<file path="src/rtl/vga_timing_gen_if.sv">
// vga chain link: pixel position, sync, active and colour bundle.
// Shared by the timing generator and every downstream draw stage.
package vga_pkg;

   typedef struct packed {
      logic [10:0] pxl_x;
      logic [10:0] pxl_y;
      logic        hsync;
      logic        vsync;
      logic        active;
      logic [3:0]  red;
      logic [3:0]  green;
      logic [3:0]  blue;
      logic        en;
   } vga_t;

endpackage

interface vga;
   import vga_pkg::*;

   vga_t t;

   modport out (output t);
   modport in  (input  t);

endinterface

</file>
<file path="src/rtl/vga_timing_gen.sv">
// vga_timing_gen: raster counters, sync pulses and background chain link.
// Optional colour-bar background: define VGA_TIMING_TEST_PATTERN_EN.
module vga_timing_gen
   import vga_pkg::*;
#(
   parameter int   WIDTH       = 640,
   parameter int   HEIGHT      = 480,
   parameter int   H_FP        = 16,
   parameter int   H_SYNC      = 96,
   parameter int   H_BP        = 48,
   parameter int   V_FP        = 10,
   parameter int   V_SYNC      = 2,
   parameter int   V_BP        = 33,
   parameter logic SYNC_ACTIVE = 1'b0
)(
   input  logic clk,
   input  logic resetN,
   input  logic pxl_ce,
   vga.out      vga_chain_out,
   output logic frame_start
);

   localparam int H_TOTAL = WIDTH + H_FP + H_SYNC + H_BP;
   localparam int V_TOTAL = HEIGHT + V_FP + V_SYNC + V_BP;
   localparam int HW      = $clog2(H_TOTAL);
   localparam int VW      = $clog2(V_TOTAL);

   localparam logic [HW-1:0] H_LAST = HW'(H_TOTAL - 1);
   localparam logic [HW-1:0] H_ACT  = HW'(WIDTH);
   localparam logic [HW-1:0] HS_BEG = HW'(WIDTH + H_FP);
   localparam logic [HW-1:0] HS_END = HW'(WIDTH + H_FP + H_SYNC - 1);

   localparam logic [VW-1:0] V_LAST = VW'(V_TOTAL - 1);
   localparam logic [VW-1:0] V_ACT  = VW'(HEIGHT);
   localparam logic [VW-1:0] VS_BEG = VW'(HEIGHT + V_FP);
   localparam logic [VW-1:0] VS_END = VW'(HEIGHT + V_FP + V_SYNC - 1);

   logic [HW-1:0] h_cnt_q, h_cnt_d;
   logic [VW-1:0] v_cnt_q, v_cnt_d;
   vga_t          t_q, t_d;
   logic          frame_start_q, frame_start_d;
   vga_t          pix;
   logic          pix_active;

   assign pix_active = (h_cnt_q < H_ACT) && (v_cnt_q < V_ACT);

`ifdef VGA_TIMING_TEST_PATTERN_EN
   localparam int BAR_W = WIDTH / 8;

   logic [2:0] bar;

   assign bar = 3'(h_cnt_q / HW'(BAR_W));

   // Pixel bundle for the current counters, colour bars over the active area
   always_comb begin
      pix        = '0;
      pix.pxl_x  = 11'(h_cnt_q);
      pix.pxl_y  = 11'(v_cnt_q);
      pix.active = pix_active;
      pix.hsync  = ((h_cnt_q >= HS_BEG) && (h_cnt_q <= HS_END))
                 ? SYNC_ACTIVE : ~SYNC_ACTIVE;
      pix.vsync  = ((v_cnt_q >= VS_BEG) && (v_cnt_q <= VS_END))
                 ? SYNC_ACTIVE : ~SYNC_ACTIVE;
      if (pix_active) begin
         pix.red   = bar[2] ? 4'hf : 4'h0;
         pix.green = bar[1] ? 4'hf : 4'h0;
         pix.blue  = bar[0] ? 4'hf : 4'h0;
         pix.en    = 1'b1;
      end
   end
`else
   // Pixel bundle for the current counters over a black, disabled background
   always_comb begin
      pix        = '0;
      pix.pxl_x  = 11'(h_cnt_q);
      pix.pxl_y  = 11'(v_cnt_q);
      pix.active = pix_active;
      pix.hsync  = ((h_cnt_q >= HS_BEG) && (h_cnt_q <= HS_END))
                 ? SYNC_ACTIVE : ~SYNC_ACTIVE;
      pix.vsync  = ((v_cnt_q >= VS_BEG) && (v_cnt_q <= VS_END))
                 ? SYNC_ACTIVE : ~SYNC_ACTIVE;
   end
`endif

   // Raster step: publish current pixel, then advance counters with wrap
   always_comb begin
      h_cnt_d       = h_cnt_q;
      v_cnt_d       = v_cnt_q;
      t_d           = t_q;
      frame_start_d = 1'b0;
      if (pxl_ce) begin
         t_d           = pix;
         frame_start_d = (h_cnt_q == '0) && (v_cnt_q == '0);
         if (h_cnt_q == H_LAST) begin
            h_cnt_d = '0;
            if (v_cnt_q == V_LAST) begin
               v_cnt_d = '0;
            end else begin
               v_cnt_d = v_cnt_q + 1'b1;
            end
         end else begin
            h_cnt_d = h_cnt_q + 1'b1;
         end
      end
   end

   // State registers; reset shows (0,0) with syncs idle and no colour
   always_ff @(posedge clk or negedge resetN) begin
      if (!resetN) begin
         h_cnt_q       <= '0;
         v_cnt_q       <= '0;
         t_q           <= '0;
         t_q.hsync     <= ~SYNC_ACTIVE;
         t_q.vsync     <= ~SYNC_ACTIVE;
         frame_start_q <= 1'b0;
      end else begin
         h_cnt_q       <= h_cnt_d;
         v_cnt_q       <= v_cnt_d;
         t_q           <= t_d;
         frame_start_q <= frame_start_d;
      end
   end

   assign vga_chain_out.t = t_q;
   assign frame_start     = frame_start_q;

endmodule

</file>
<file path="src/flat_wrapper.sv">
// flat-port wrapper written by rule: the top's interface ports become plain ports
module vga_timing_gen_flat import vga_pkg::*;
#(
   parameter int   WIDTH       = 640,
   parameter int   HEIGHT      = 480,
   parameter int   H_FP        = 16,
   parameter int   H_SYNC      = 96,
   parameter int   H_BP        = 48,
   parameter int   V_FP        = 10,
   parameter int   V_SYNC      = 2,
   parameter int   V_BP        = 33,
   parameter logic SYNC_ACTIVE = 1'b0
)
  (clk, resetN, pxl_ce, frame_start, vga_chain_out_t);
  vga vga_chain_out_i ();
  input  logic clk;
  input  logic resetN;
  input  logic pxl_ce;
  output logic frame_start;
  output wire logic [$bits(vga_chain_out_i.t)-1:0] vga_chain_out_t;
  assign vga_chain_out_t = vga_chain_out_i.t;
  vga_timing_gen #(.WIDTH(WIDTH), .HEIGHT(HEIGHT), .H_FP(H_FP), .H_SYNC(H_SYNC), .H_BP(H_BP), .V_FP(V_FP), .V_SYNC(V_SYNC), .V_BP(V_BP), .SYNC_ACTIVE(SYNC_ACTIVE)) u_core (.clk(clk), .resetN(resetN), .pxl_ce(pxl_ce), .vga_chain_out(vga_chain_out_i), .frame_start(frame_start));
endmodule
</file>
<file path="config.mk">
export PLATFORM = ihp-sg13g2
export DESIGN_NAME = vga_timing_gen_flat
export DESIGN_NICKNAME = d
export VERILOG_FILES = /design/src/rtl/vga_timing_gen_if.sv /design/src/rtl/vga_timing_gen.sv /design/src/flat_wrapper.sv
export SDC_FILE = /design/constraint.sdc
export NUM_CORES = 1
export LEC_CHECK = 0
export CORE_UTILIZATION = 55
export DETAILED_ROUTE_END_ITERATION = 7
export DONT_BUFFER_PORTS = 1
export HOLD_SLACK_MARGIN = 0.02
export PLACE_DENSITY = 0.72
export SLEW_MARGIN = 15
export SYNTH_ARGS = -nofsm -noshare
export SYNTH_HDL_FRONTEND = slang
export SYNTH_SLANG_ARGS = --single-unit
</file>
<file path="constraint.sdc">
create_clock -name clk -period 1.9 [get_ports clk]
set_input_delay 0.095 -clock clk [delete_from_list [all_inputs] [get_ports clk]]
set_output_delay 0.095 -clock clk [all_outputs]
set_load 0.05 [all_outputs]
</file>
# == Word-level counts from Yosys, hierarchy flattened ==
# Index checks and enable logic that the tools add are counted.
# op_classes
reduce_logical,7
muxes,5
n_eq_ne,2
order_cmp,6
n_addsub,2
# ops
operator,n
$add 10x1->10 const B,2
$eq 10x10->1 const B,2
$logic_not 10->1,2
$mux 10,2
$ge 10x10->1 const B,1
$ge 10x9->1 const B,1
$le 10x10->1 const B,1
$le 10x9->1 const B,1
$lt 10x10->1 const B,1
$lt 10x9->1 const B,1
$logic_and 1x1->1,4
$mux 1,3
$reduce_and 2->1,1
# totals
elab_cells,30
regBits,44

# == Longest topological paths before layout ==
# Gate-level depths: netlist of run 1.
# depth
word_depth,3
ltp_mapped,5

# == Worst setup path after synthesis of run 1 ==
# No wires, ideal clock.
# synth_path
kind,register to register
from,reg u_core.v_cnt_q[2]
to,reg u_core.v_cnt_q[9]
slack_ns,0.869
required_time_ns,1.773
t_arrival_ns,0.904
path_buffers,0
setup_ns,0.127
stages_incl_launch_ff,5
cell_sequence,dfrbpq_1 -> and3_2 -> nand3_1 -> or4_1 -> a22oi_1
# synth_between
elab_chain_cells,2
word_cells_on_any_way,3
classes_between,add/sub: 1; eq/ne: 1; mux: 1
# synth_lines
element,line_no,rtl
"start, declared",vga_timing_gen.sv:39,"logic [VW-1:0] v_cnt_q, v_cnt_d;"
"start signal, assigned",vga_timing_gen.sv:118,v_cnt_q <= v_cnt_d;
$add 10x1->10 or $eq 10x10->1 (tied branches),"vga_timing_gen.sv:99, vga_timing_gen.sv:96",
$mux 10 (*),vga_timing_gen.sv:96,if (v_cnt_q == V_LAST) begin
# Mark *: on every way between the ends. The rest lies on a longest branch, timed or not.
# A chain may end at the register's enable or synchronous reset.

# == Worst setup path after layout of run 1 ==
# layout_path
from,reg u_core.h_cnt_q[1]
to,reg u_core.v_cnt_q[9]
# layout_between
elab_chain_cells,2
# layout_lines
element,line_no,rtl
"start, declared",vga_timing_gen.sv:38,"logic [HW-1:0] h_cnt_q, h_cnt_d;"
"start signal, assigned",vga_timing_gen.sv:117,h_cnt_q <= h_cnt_d;
$eq 10x10->1,vga_timing_gen.sv:94,if (h_cnt_q == H_LAST) begin
$reduce_and 2->1 (no line),n/a,
# Every way passes these cells.

==> results of run 1 <==
stage by stage:
step	std cells	hold slack [ns]	setup WS [ns]	utilization (%)
2_1_floorplan	195	0.1920	0.8687	-
3_3_place_gp	176	0.1997	0.6401	56.30
3_5_place_dp	176	0.1951	0.5544	56.30
4_1_cts	192	0.05443	0.4589	59.41
5_1_grt	204	0.04725	0.4492	60.76
6_report	204	0.06306	0.5333	60.76
cells by family after synthesis:
| family | synth area share (%) |
|---|---|
| other cells | 0.1963 |
| xor+xnor | 5.103 |
| compound gates | 3.629 |
| flops | 58.29 |
| simple gates | 15.95 |
| buf+inv | 6.526 |
| mux | 10.30 |
flip-flops by register name, indices dropped and copies added (netlist names):
name                    cells
u_core.frame_start          1
u_core.v_cnt_q             10
u_core.vga_chain_out.t     23
u_core.h_cnt_q             10
cell usage in the layout (no fill, tap or decap), types with 4 or more instances in the layout:
| cell | count |
|---|---|
| sg13g2_dfrbpq_1 | 44 |
| sg13g2_mux2_1 | 21 |
| sg13g2_buf_1 | 16 |
| sg13g2_inv_1 | 15 |
| sg13g2_tielo | 15 |
| sg13g2_nand3_1 | 10 |
| sg13g2_nand2_1 | 9 |
| sg13g2_o21ai_1 | 9 |
| sg13g2_buf_4 | 9 |
| sg13g2_xnor2_1 | 8 |
| sg13g2_nor3_1 | 7 |
| sg13g2_nand4_1 | 7 |
| sg13g2_nor4_1 | 5 |
| sg13g2_xor2_1 | 5 |
| sg13g2_or4_1 | 4 |
| sg13g2_nor4_2 | 4 |
worst max-delay path: stages (launching register included):
cell             delay, ns
sg13g2_dfrbpq_1       0.25
sg13g2_and4_2         0.24
sg13g2_nand3_1        0.24
sg13g2_buf_1          0.20
sg13g2_or4_1          0.22
sg13g2_a22oi_1        0.08
final cells by class:
type | count | area [sq um] | share of cell area, %
inverter | 11 | 59.88 | 1.521
clock buffer | 9 | 130.6 | 3.320
clock inverter | 4 | 21.77 | 0.5533
multi-input combinational | 102 | 1294 | 32.87
timing repair buffer | 19 | 165.1 | 4.195
sequential | 44 | 2156 | 54.77
tie | 15 | 108.9 | 2.766
per-layer routing:
metal,track usage [%],share of wire (%)
Metal2,16.13,51
Metal3,9.560,47
Metal4,0.2433,2.0
Metal5,0,0.26
power by group through the flow:
stage / registers (uW) / clock network, uW / logic, uW
after floorplan: 1780 / 0 / 296
after global placement: 1840 / 0 / 311
after detailed placement: 1850 / 0 / 319
after CTS: 1830 / 393 / 341
after global routing: 1850 / 428 / 386
final: 1820 / 385 / 352
path summary, 6_finish.rpt:
kind,start,depth (start not counted),to
hold / removal,pxl_ce,2,u_core.h_cnt_q[3]
max in group asynchronous,resetN,3,u_core.vga_chain_out.t[33]
min in group asynchronous,resetN,2,u_core.vga_chain_out.t[28]
setup / recovery,u_core.h_cnt_q[1],5,u_core.v_cnt_q[9]
setup reg to reg,u_core.h_cnt_q[1],5,u_core.v_cnt_q[9]
hold reg to reg,u_core.vga_chain_out.t[15],2,u_core.vga_chain_out.t[15]
==> impl_summary.log, run 1 <==
INFO  metric worst_setup_path_end_kind = flip-flop
INFO  metric post-synth-top-count-cell = sg13g2_dfrbpq_1
INFO  metric setup_tns = 0 ns
INFO  metric finalInstanceArea = roughly 0.0039 sq mm
INFO  metric chipWidth = 117.0 microns
INFO  metric nWellTaps = 0
INFO  metric sw_frac_of_total = 28.00%
INFO  metric die_h = ~120 microns
INFO  metric netlist.area_leader.share = approximately three fifths
INFO  metric synth_area_per_cell = a little over 20 sq um
INFO  metric metal3_length = between 2 and 3 mm
INFO  metric route.metal4.wl = around 120 microns
INFO  metric cp-start-kind = flip-flop
INFO  metric final_slew_violations = 0
INFO  metric detail_route.wirelength = 6.045 mm
INFO  metric power_report.internal_total = 1844 uW
INFO  metric dpl_cell_area = 0.003647 sq mm
INFO  metric power.switching = ~720 uW
INFO  metric areaGrowthSynthToFinish = 6.428%
INFO  metric regToRegSetupSlack = 0.53 ns
INFO  metric worstHoldPathType = in2reg
INFO  metric timing.critical_path.required = roughly 2 ns
INFO  metric fin_worst_skew = between 0.004 and 0.005 ns
INFO  metric detail_route.wirelength.metal2 = between 3 and 4 mm
INFO  metric critical_path_class = reg2reg
INFO  metric dp_hpwl = ~4.0 mm
INFO  metric synth_commonest_cells = sg13g2_dfrbpq_1, sg13g2_mux2_1, sg13g2_buf_1, sg13g2_inv_1, sg13g2_nand3_1
INFO  metric clock_tree.htree_level_count = 3
INFO  metric drive_above_1_share = under 10%
INFO  metric drv_fanout = 0
INFO  metric drv_cap = 0
INFO  metric ant_nets = 0
INFO  metric grt_setup_unrepaired = no
INFO  metric timing.final.crit_period = between 1 and 1.5 ns
INFO  metric cts_sinks = 44
INFO  metric route.vias.total = between 1000 and 1500
INFO  metric yosys-top-cells-area = sg13g2_dfrbpq_1, sg13g2_mux2_1, sg13g2_buf_1, sg13g2_xnor2_1, sg13g2_nand3_1
INFO  metric clockPowerShare = roughly 15%
INFO  metric timing_worst_slew_pin_value = ~0.33 ns
INFO  metric design_power_total = 2562 uW
INFO  metric place_congestion = 0.5217
INFO  metric run_status = complete, no violations
INFO  metric vias_per_cell = 6.515
INFO  metric p_comb_share = a little over an eighth
INFO  metric total_inserted_antenna_cells = 0
INFO  metric synth_sequential_area_ratio = 58.29%
INFO  metric global_route_wire_length_before_repair = 9.324 mm
INFO  metric power_per_standard_cell_area = 650.9 mW/mm^2
INFO  metric track_usage = 6.261%
INFO  metric fp.coreArea = 0.006477 sq mm
INFO  metric cts-root-to-sink-buffers = 2
INFO  metric first_pass_iteration_count_of_the_detailed_router = 4
INFO  metric post_synth_instance_area = 0.003698 sq mm
INFO  metric critPathArrivalTime = 1.47 ns
INFO  metric tritoncts = built
INFO  metric grt_antenna_before_repair = 0
INFO  metric final_net_count = 205
INFO  metric post-route-drc-count = 0
INFO  metric final.fill_count = around 320
INFO  metric wl_per_cell = 29.63 microns
INFO  metric post_synth_inst_count = 181
INFO  metric cellLeakagePower = 0.1784 uW
INFO  metric worst-path-max-fanout = 7
INFO  metric peakVddDrop = 6051 uV
INFO  metric synth_top_cell_by_area = sg13g2_dfrbpq_1
INFO  metric final_hold_vio_count = 0
INFO  metric worstSkewPairLatency = between 0.2 and 0.25 ns
INFO  metric cts.repair.resized = 0
INFO  metric timing.final.crit_share = 71.93%
INFO  metric most_used_dff_post_synth = sg13g2_dfrbpq_1
INFO  metric max_slew_headroom = ~87%
INFO  metric largest_net_degree_at_the_start_of_global_routing = 45
INFO  metric maxClockFrequency = about 0.73 GHz
INFO  metric die-area = 0.01369 sq mm
INFO  metric grt-ovfl-total = 0
INFO  metric postCtsSetupRepairBufs = 0
INFO  metric tritoncts.num_buffers = 9
INFO  metric rows = 21
INFO  metric num_io_pins = 42
INFO  metric initial_utilization = 57.09%
INFO  metric cts-root-buf = sg13g2_buf_4
INFO  metric synth_seq_cells = 44
INFO  metric power.share.sequential = 71.2%
INFO  metric synth_warnings = 1
INFO  metric numPortBuffers = 0
INFO  metric clk_pin_slew_worst_paths = 0.05 ns
INFO  metric cts_hold_repair.buffers = 3
INFO  metric synth_cell_types = 26
INFO  metric drt_first_iter_violations = 93
INFO  metric first_global_vias = 1387
INFO  metric timing.final.setup_violations = 0
No activity file was read; power rests on OpenSTA's default activity.
==> inputs of run 2 (changes only) <==
--- a/config.mk
+++ b/config.mk
@@ -5,11 +5,12 @@
 export SDC_FILE = /design/constraint.sdc
 export NUM_CORES = 1
 export LEC_CHECK = 0
+export ABC_AREA = 1
 export CORE_UTILIZATION = 55
 export DETAILED_ROUTE_END_ITERATION = 7
 export DONT_BUFFER_PORTS = 1
 export HOLD_SLACK_MARGIN = 0.02
-export PLACE_DENSITY = 0.72
+export PLACE_DENSITY = 0.75
 export SLEW_MARGIN = 15
 export SYNTH_ARGS = -nofsm -noshare
 export SYNTH_HDL_FRONTEND = slang
==> constraint.sdc (replaced) <==
create_clock -name clk -period 1.2 [get_ports clk]
set_input_delay 0.06 -clock clk [delete_from_list [all_inputs] [get_ports clk]]
set_output_delay 0.06 -clock clk [all_outputs]
set_load 0.05 [all_outputs]
==> run 2 against run 1 <==
The flow now finishes with violations (fanout limit). Largest cell class unchanged. Critical path depth is the same. Sequential share of layout area shrank 5.1 points. Non-clock buffer count is 8 higher. Die area rose by 2.0%. Area after synthesis up 2.8%. Critical endpoint is now u_core.vga_chain_out.t[14]. Global-route usage increased by 0.55 points. Synthesized cell count up 32%.
==> impl_summary.log, run 2 <==
INFO  metric route.metal4.wl = 31 microns (-75%)
INFO  metric final.fill_count = 330 (+2.5%)
INFO  metric max_slew_headroom = 90.22% (+3.5 points)
INFO  metric cts-root-to-sink-buffers = 2 (unchanged)
INFO  metric total_inserted_antenna_cells = 0 (unchanged)
INFO  metric synth_cell_types = 24 (-7.7%)
INFO  metric grt-ovfl-total = 0 (unchanged)
INFO  metric final_slew_violations = 0 (unchanged)
INFO  metric power_per_standard_cell_area = 883.7 mW/mm^2 (+36%)
INFO  metric seqCellArea = 0.002156 sq mm (unchanged)
INFO  metric worst_setup_path_end_kind = flip-flop
INFO  metric timing_worst_slew_pin_value = 0.2451 ns (-0.08740 ns)
INFO  metric ant_nets = 0 (unchanged)
INFO  metric leading_cell_type_in_the_layout_fill_and_taps_excluded = sg13g2_dfrbpq_1
INFO  metric wl_per_cell = 23.55 microns (-21%)
INFO  metric r2r.worst_path.cells = 5 (unchanged)
INFO  metric tritoncts = built
INFO  metric largest_reg_flops = 23 (unchanged)
INFO  metric critical_path_class = reg2reg
INFO  metric final_hold_vio_count = 0 (unchanged)
INFO  metric dp_hpwl = 4.374 mm (+9.8%)
INFO  metric worstHoldPathType = in2reg
INFO  metric initial_utilization = 58.00% (+0.91 points)
INFO  metric largest_net_degree_at_the_start_of_global_routing = 45 (unchanged)
INFO  metric cellLeakagePower = 0.1608 uW (-9.8%)
INFO  metric track_usage = 6.814% (+0.55 points)
INFO  metric most-common-layout-cells = sg13g2_dfrbpq_1, sg13g2_nand2_1, sg13g2_inv_1
INFO  metric worst-path-max-fanout = 5 (-2)
INFO  metric post-synth-top-count-cell = sg13g2_dfrbpq_1
INFO  metric fin_worst_skew = 0.007853 ns (+0.003792 ns)
INFO  metric violations = fanout limit
INFO  metric detail_route.wirelength.metal2 = 3.386 mm (+11%)
INFO  metric nWellTaps = 0 (unchanged)
INFO  metric drv_cap = 0 (unchanged)
INFO  metric critPathArrivalTime = 1.22 ns (-0.25 ns)
INFO  metric detail_route.wirelength = 6.453 mm (+6.7%)
INFO  metric first_pass_iteration_count_of_the_detailed_router = 4 (unchanged)
INFO  metric drv_fanout = 1 (+1)
INFO  metric areaGrowthSynthToFinish = 14.08%
INFO  metric synth_seq_cells = 44 (unchanged)
INFO  metric post-route-drc-count = 0 (unchanged)
INFO  metric dpl_worst_slack = 0.1154 ns (-0.4389 ns)
INFO  metric grt_antenna_before_repair = 0 (unchanged)
INFO  metric chipWidth = 118.1 microns (+0.97%)
INFO  metric vias_per_cell = 5.679 (-13%)
INFO  metric die_h = 118.1 microns (+0.97%)
INFO  metric maxClockFrequency = 0.9031 GHz (+23%)
INFO  metric postCtsSetupRepairBufs = 0 (unchanged)
INFO  metric timing.final.setup_violations = 0 (unchanged)
INFO  metric place_congestion = 0.4894 (-6.2%)
INFO  metric clock_tree.htree_level_count = 3 (unchanged)
INFO  metric die-area = 0.01396 sq mm (+2.0%)
INFO  metric netlist.area_leader.share = 56.71% (-1.6 points)
INFO  metric post_synth_instance_area = 0.003801 sq mm (+2.8%)
INFO  metric drive_above_1_share = 7.664% (+0.31 points)
INFO  metric fp.coreArea = 0.006554 sq mm (+1.2%)
INFO  metric synth_area_per_cell = 15.90 sq um (-22%)
INFO  metric timing.critical_path.required = 1.31 ns (-0.69 ns)
INFO  metric cts_sinks = 44 (unchanged)
INFO  metric num_io_pins = 42 (unchanged)
INFO  metric global_route_wire_length_before_repair = 10.53 mm (+13%)
INFO  metric rows = 21 (unchanged)
INFO  metric setup_tns = 0 ns (unchanged)
INFO  metric post_synth_inst_count = 239 (+32%)
INFO  metric route.vias.total = 1556 (+17%)
INFO  metric metal3_length = 3.035 mm (+6.5%)
INFO  metric cts-root-buf = sg13g2_buf_4
INFO  metric yosys-top-cells-area = sg13g2_dfrbpq_1, sg13g2_nand2_1, sg13g2_nor2_1, sg13g2_a21oi_1, sg13g2_buf_1
INFO  metric multi_input_comb_area = 0.001346 sq mm (+4.1%)
INFO  metric tritoncts.num_buffers = 9 (unchanged)
INFO  metric most_used_dff_post_synth = sg13g2_dfrbpq_1
INFO  metric worstSkewPairLatency = 0.23 ns (about the same)
INFO  metric synth_commonest_cells = sg13g2_dfrbpq_1, sg13g2_nand2_1, sg13g2_nor2_1, sg13g2_inv_1, sg13g2_a21oi_1
INFO  metric synth_warnings = 1 (unchanged)
INFO  metric peakVddDrop = 4390 uV (-27%)
INFO  metric final_ws_setup = 0.09270 ns (-0.4406 ns)
INFO  metric timing.final.crit_period = 1.107 ns (-0.2594 ns)
INFO  metric first_global_vias = 1657 (+19%)
INFO  metric timing.final.crit_share = 92.27% (+20 points)
INFO  metric clk_pin_slew_worst_paths = 0.04 ns (about the same)
INFO  metric run_status = complete, but fails checks
INFO  metric hold-path-cell-count = 4 (+2)
INFO  metric cp-start-kind = flip-flop
INFO  metric synth_sequential_area_ratio = 56.71% (-1.6 points)
INFO  metric synth_top_cell_by_area = sg13g2_dfrbpq_1
INFO  metric final_net_count = 275 (+34%)
INFO  metric grt_setup_unrepaired = no
INFO  metric drt_first_iter_violations = 74 (-20%)
INFO  metric hold_slack = 0.07574 ns (+0.01268 ns)
INFO  metric numPortBuffers = 0 (unchanged)
run 2: cell count changes after synthesis, moves of 5 or more:
cell            change
sg13g2_nand4_1      -5
sg13g2_nand2_1     +21
sg13g2_nor2_1      +29
sg13g2_inv_1       +14
sg13g2_a21oi_1     +19
sg13g2_mux2_1      -18
run 2: worst paths after layout:
check,from,end,slack (ns)
setup / recovery,u_core.v_cnt_q[3],u_core.vga_chain_out.t[14],0.09
hold / removal,pxl_ce,u_core.h_cnt_q[6],0.08
setup reg to reg,u_core.v_cnt_q[3],u_core.vga_chain_out.t[14],0.09
hold reg to reg,u_core.h_cnt_q[3],u_core.h_cnt_q[3],0.32
max in group asynchronous,resetN,u_core.vga_chain_out.t[23],0.67
min in group asynchronous,resetN,u_core.vga_chain_out.t[16],0.49
run 2: cell type report:
type	instances	area share (%)
clock buffer	9	3.013
timing repair buffer	27	9.331
clock inverter	4	0.5021
multi-input combinational	146	31.05
inverter	29	3.891
tie	15	2.510
sequential	44	49.71
run 2: through the flow:
stage	util, %	instance area, sq um	total power (uW)	cells
finish	66.17	4336	3832	274
floorplan	-	3903	2961	253
detailed placement	58.22	3816	3057	241
global route	66.17	4336	4010	274
global placement	58.22	3816	3044	241
CTS	65.03	4262	3812	272
run 2: power by group:
part	switching [uW]	total (uW)	internal, uW
sequential	340	2640	2300
clock	315	600	285
combinational	302	589	287
run 2: critical path, cell delays in order, from the launching register on:
cell,delay [ns]
sg13g2_dfrbpq_1,0.24
sg13g2_inv_1,0.10
sg13g2_nor4_2,0.12
sg13g2_nand3_1,0.11
sg13g2_o21ai_1,0.05
sg13g2_dlygate4sd3_1,0.38
run 2: logic make-up after synthesis:
logic type | count (synthesis) | synth area share [%]
other cells | 1 | 0.1909
mux | 3 | 1.432
compound gates | 34 | 8.115
flops | 44 | 56.71
simple gates | 99 | 21.67
buf+inv | 48 | 8.067
xor+xnor | 10 | 3.819
run 2: layer usage:
layer / track usage [%] / part of all wire (%) / vias up
Metal5: 0 / 0 / -
Metal4: 0 / 0.48 / 0
Metal2: 16.64 / 52 / 700
Metal3: 11.27 / 47 / 10
Metal1: - / - / 846
run 2: repair_timing:
action                                 in CTS  in global routing
gates resized for setup                     0                  3
endpoints found under the hold margin      67                 44
hold buffers                               18                  2
setup endpoints to repair                   0                  4
==> inputs of run 3 (changes only) <==
--- a/config.mk
+++ b/config.mk
@@ -10,7 +10,7 @@
 export DETAILED_ROUTE_END_ITERATION = 7
 export DONT_BUFFER_PORTS = 1
 export HOLD_SLACK_MARGIN = 0.02
-export PLACE_DENSITY = 0.75
+export PLACE_DENSITY = 0.77
 export SLEW_MARGIN = 15
 export SYNTH_ARGS = -nofsm -noshare
 export SYNTH_HDL_FRONTEND = slang
==> run 3 against run 2 <==
Clock power is 3% higher. Via count up 3.3%. Fmax shrank 1.6%. Clock skew down 0.0031 ns. Cell area grew 0.38%. Die area stayed put. Worst hold slack better by 0.0020 ns. The run still ends with fanout limit unresolved. Count of clock-buffer cells in the layout stayed put. Sequential power about the same.
==> impl_summary.log, run 3 (synthesis results as in run 2) <==
INFO  metric run_status = complete, but fails checks
INFO  metric violations = fanout limit
INFO  metric cts_sinks = 44 (unchanged)
INFO  metric worst_setup_path_end_kind = flip-flop
INFO  metric fin_worst_skew = 0.004745 ns (-0.003108 ns)
INFO  metric maxClockFrequency = 0.8885 GHz (-1.6%)
INFO  metric critPathArrivalTime = 1.24 ns (+0.02 ns)
INFO  metric global_route_wire_length_before_repair = 10.60 mm (+0.68%)
INFO  metric metal3_length = 3.109 mm (+2.4%)
INFO  metric timing.critical_path.required = 1.31 ns (about the same)
INFO  metric path_delay_family = buffers and inverters
INFO  metric grt_use_metal2 = 17.98% (+1.3 points)
INFO  metric dpl_worst_slack = 0.1347 ns (+0.01923 ns)
INFO  metric vias_per_cell = 5.865 (+3.3%)
INFO  metric power_per_standard_cell_area = 885.6 mW/mm^2 (+0.21%)
INFO  metric route.metal4.wl = 76 microns (+150%)
INFO  metric timing.final.crit_period = 1.126 ns (+0.01823 ns)
INFO  metric die_h = 118.1 microns (unchanged)
INFO  metric route.vias.total = 1607 (+3.3%)
INFO  metric drv_fanout = 1 (unchanged)
INFO  metric nWellTaps = 0 (unchanged)
INFO  metric worstSkewPairLatency = 0.23 ns (about the same)
INFO  metric cellLeakagePower = 0.1606 uW (-0.13%)
INFO  metric first_pass_iteration_count_of_the_detailed_router = 4 (unchanged)
INFO  metric track_usage = 6.932% (+0.12 points)
INFO  metric dp_cells = 241 (unchanged)
INFO  metric seqCellArea = 0.002159 sq mm (+0.17%)
INFO  metric peakVddDrop = 3573 uV (-19%)
INFO  metric grt-ovfl-total = 0 (unchanged)
INFO  metric worst-path-max-fanout = 5 (unchanged)
INFO  metric hold_slack = 0.07778 ns (+0.002044 ns)
INFO  metric detail_route.wirelength = 6.683 mm (+3.6%)
INFO  metric place_congestion = 0.5101 (+4.2%)
INFO  metric worstHoldPathType = in2reg
INFO  metric areaGrowthSynthToFinish = 14.51%
INFO  metric metal4_routing_resource_usage_after_global_routing = 0% (unchanged)
INFO  metric total_inserted_antenna_cells = 0 (unchanged)
INFO  metric worst_path_cell_with_the_longest_stage_delay = sg13g2_dlygate4sd3_1
INFO  metric num_io_pins = 42 (unchanged)
INFO  metric final_net_count = 275 (unchanged)
INFO  metric largest_net_degree_at_the_start_of_global_routing = 45 (unchanged)
INFO  metric chipWidth = 118.1 microns (unchanged)
INFO  metric ant_nets = 0 (unchanged)
INFO  metric setup_tns = 0 ns (unchanged)
INFO  metric drt_first_iter_violations = 109 (+47%)
INFO  metric tritoncts.num_buffers = 9 (unchanged)
INFO  metric largest_reg_flops = 23 (unchanged)
INFO  metric critical_path.cell_chain = buf_2 -> nand2_2 -> nor3_1 -> nand3_1 -> o21ai_1 -> dlygate4sd3_1
INFO  metric tritoncts = built
INFO  metric critical-path-max-stage-delay = 0.38 ns (about the same)
INFO  metric critical_path.n_buffers_inverters = 2 (unchanged)
INFO  metric dp_hpwl = 4.440 mm (+1.5%)
INFO  metric cp-start-kind = flip-flop
INFO  metric drv_cap = 0 (unchanged)
INFO  metric multi_input_comb_area = 0.001357 sq mm (+0.81%)
INFO  metric wl_per_cell = 24.39 microns (+3.6%)
INFO  metric fin_cells = 274 (unchanged)
INFO  metric leading_cell_type_in_the_layout_fill_and_taps_excluded = sg13g2_dfrbpq_1
INFO  metric die-area = 0.01396 sq mm (unchanged)
INFO  metric drive_above_1_share = 10.95% (+3.3 points)
INFO  metric most-common-layout-cells = sg13g2_dfrbpq_1, sg13g2_nand2_1, sg13g2_nor2_1
INFO  metric globalRoute.busiestLayer = Metal2
INFO  metric cts-root-to-sink-buffers = 2 (unchanged)
INFO  metric post-route-drc-count = 0 (unchanged)
INFO  metric dpl_cell_area = 0.003816 sq mm (unchanged)
INFO  metric gr-usage-metal3 = 10.68% (-0.59 points)
INFO  metric final_hold_vio_count = 0 (unchanged)
INFO  metric final_slew_violations = 0 (unchanged)
INFO  metric finalInstanceArea = 0.004353 sq mm (+0.38%)
INFO  metric initial_utilization = 58.00% (unchanged)
INFO  metric final_ws_setup = 0.07447 ns (-0.01823 ns)
INFO  metric timing.final.crit_share = 93.79% (+1.5 points)
INFO  metric clk_pin_slew_worst_paths = 0.04 ns (about the same)
INFO  metric rows = 21 (unchanged)
INFO  metric grt_antenna_before_repair = 0 (unchanged)
INFO  metric first_global_vias = 1635 (-1.3%)
INFO  metric cts-root-buf = sg13g2_buf_4
INFO  metric timing_worst_slew_pin_value = 0.2481 ns (+0.002969 ns)
INFO  metric clock_tree.htree_level_count = 3 (unchanged)
INFO  metric final.fill_count = 333 (+0.91%)
INFO  metric fp.coreArea = 0.006554 sq mm (unchanged)
INFO  metric detail_route.wirelength.metal2 = 3.497 mm (+3.3%)
INFO  metric critical_path_class = reg2reg
INFO  metric numPortBuffers = 0 (unchanged)
INFO  metric timing.final.setup_violations = 0 (unchanged)
INFO  metric max_slew_headroom = 90.11% (-0.12 points)
run 3: cell count changes in the layout (fill, tap and decap cells not counted), moves of 2 or more:
cell | before | now
sg13g2_inv_2 | 3 | 5
sg13g2_buf_2 | 0 | 3
sg13g2_dfrbpq_2 | 0 | 2
sg13g2_dfrbpq_1 | 44 | 42
sg13g2_inv_1 | 29 | 27
sg13g2_buf_1 | 7 | 5
run 3: path summary, 6_finish.rpt:
kind / start / endpoint / slack [ns] / cells after the start
setup / recovery: u_core.h_cnt_q[7] / u_core.vga_chain_out.t[15] / 0.07 / 6
hold / removal: pxl_ce / u_core.h_cnt_q[6] / 0.08 / 4
setup reg to reg: u_core.h_cnt_q[7] / u_core.vga_chain_out.t[15] / 0.07 / 6
hold reg to reg: u_core.v_cnt_q[1] / u_core.v_cnt_q[1] / 0.33 / 2
max in group asynchronous: resetN / u_core.vga_chain_out.t[28] / 0.67 / 2
min in group asynchronous: resetN / u_core.vga_chain_out.t[17] / 0.48 / 2
run 3: power by group:
part	internal, uW	total (uW)	switching, uW
registers	2300	2650	345
clock network	286	618	333
logic	276	588	312
total	2860	3850	990
run 3: per-layer routing:
metal   vias to the layer above  part of all wire (%)
Metal1                      846                     -
Metal2                      746                    52
Metal4                        0                   1.1
Metal5                        -                     0
Metal3                       15                    47
run 3: stage by stage:
stage          power, uW  util [%]
4_1_cts             3815     64.78
3_5_place_dp        3066     58.22
5_1_grt             4031     66.42
3_3_place_gp        3045     58.22
6_report            3855     66.42
2_1_floorplan       2961         -
run 3: final cells by class:
type                            count  share of cell area, %
Clock buffer                        9                  3.001
Inverter                           29                  3.960
Multi-Input combinational cell    146                  31.18
Timing Repair Buffer               27                  9.254
Sequential cell                    44                  49.60
Tie cell                           15                  2.501
Clock inverter                      4                 0.5002
run 3: timing repair:
item	CTS	global route
hold buffers	17	2
setup buffers	0	0
endpoints found under the setup margin	0	13
hold endpoints to repair	67	44
resized for setup	0	11
run 3: worst min-delay path: cells and delay by family:
family / cells / cell delay, ns
AO/OA/AOI/OAI: 1 / 0.06
buffers and inverters: 1 / 0.04
AND/OR/NAND/NOR: 2 / 0.11
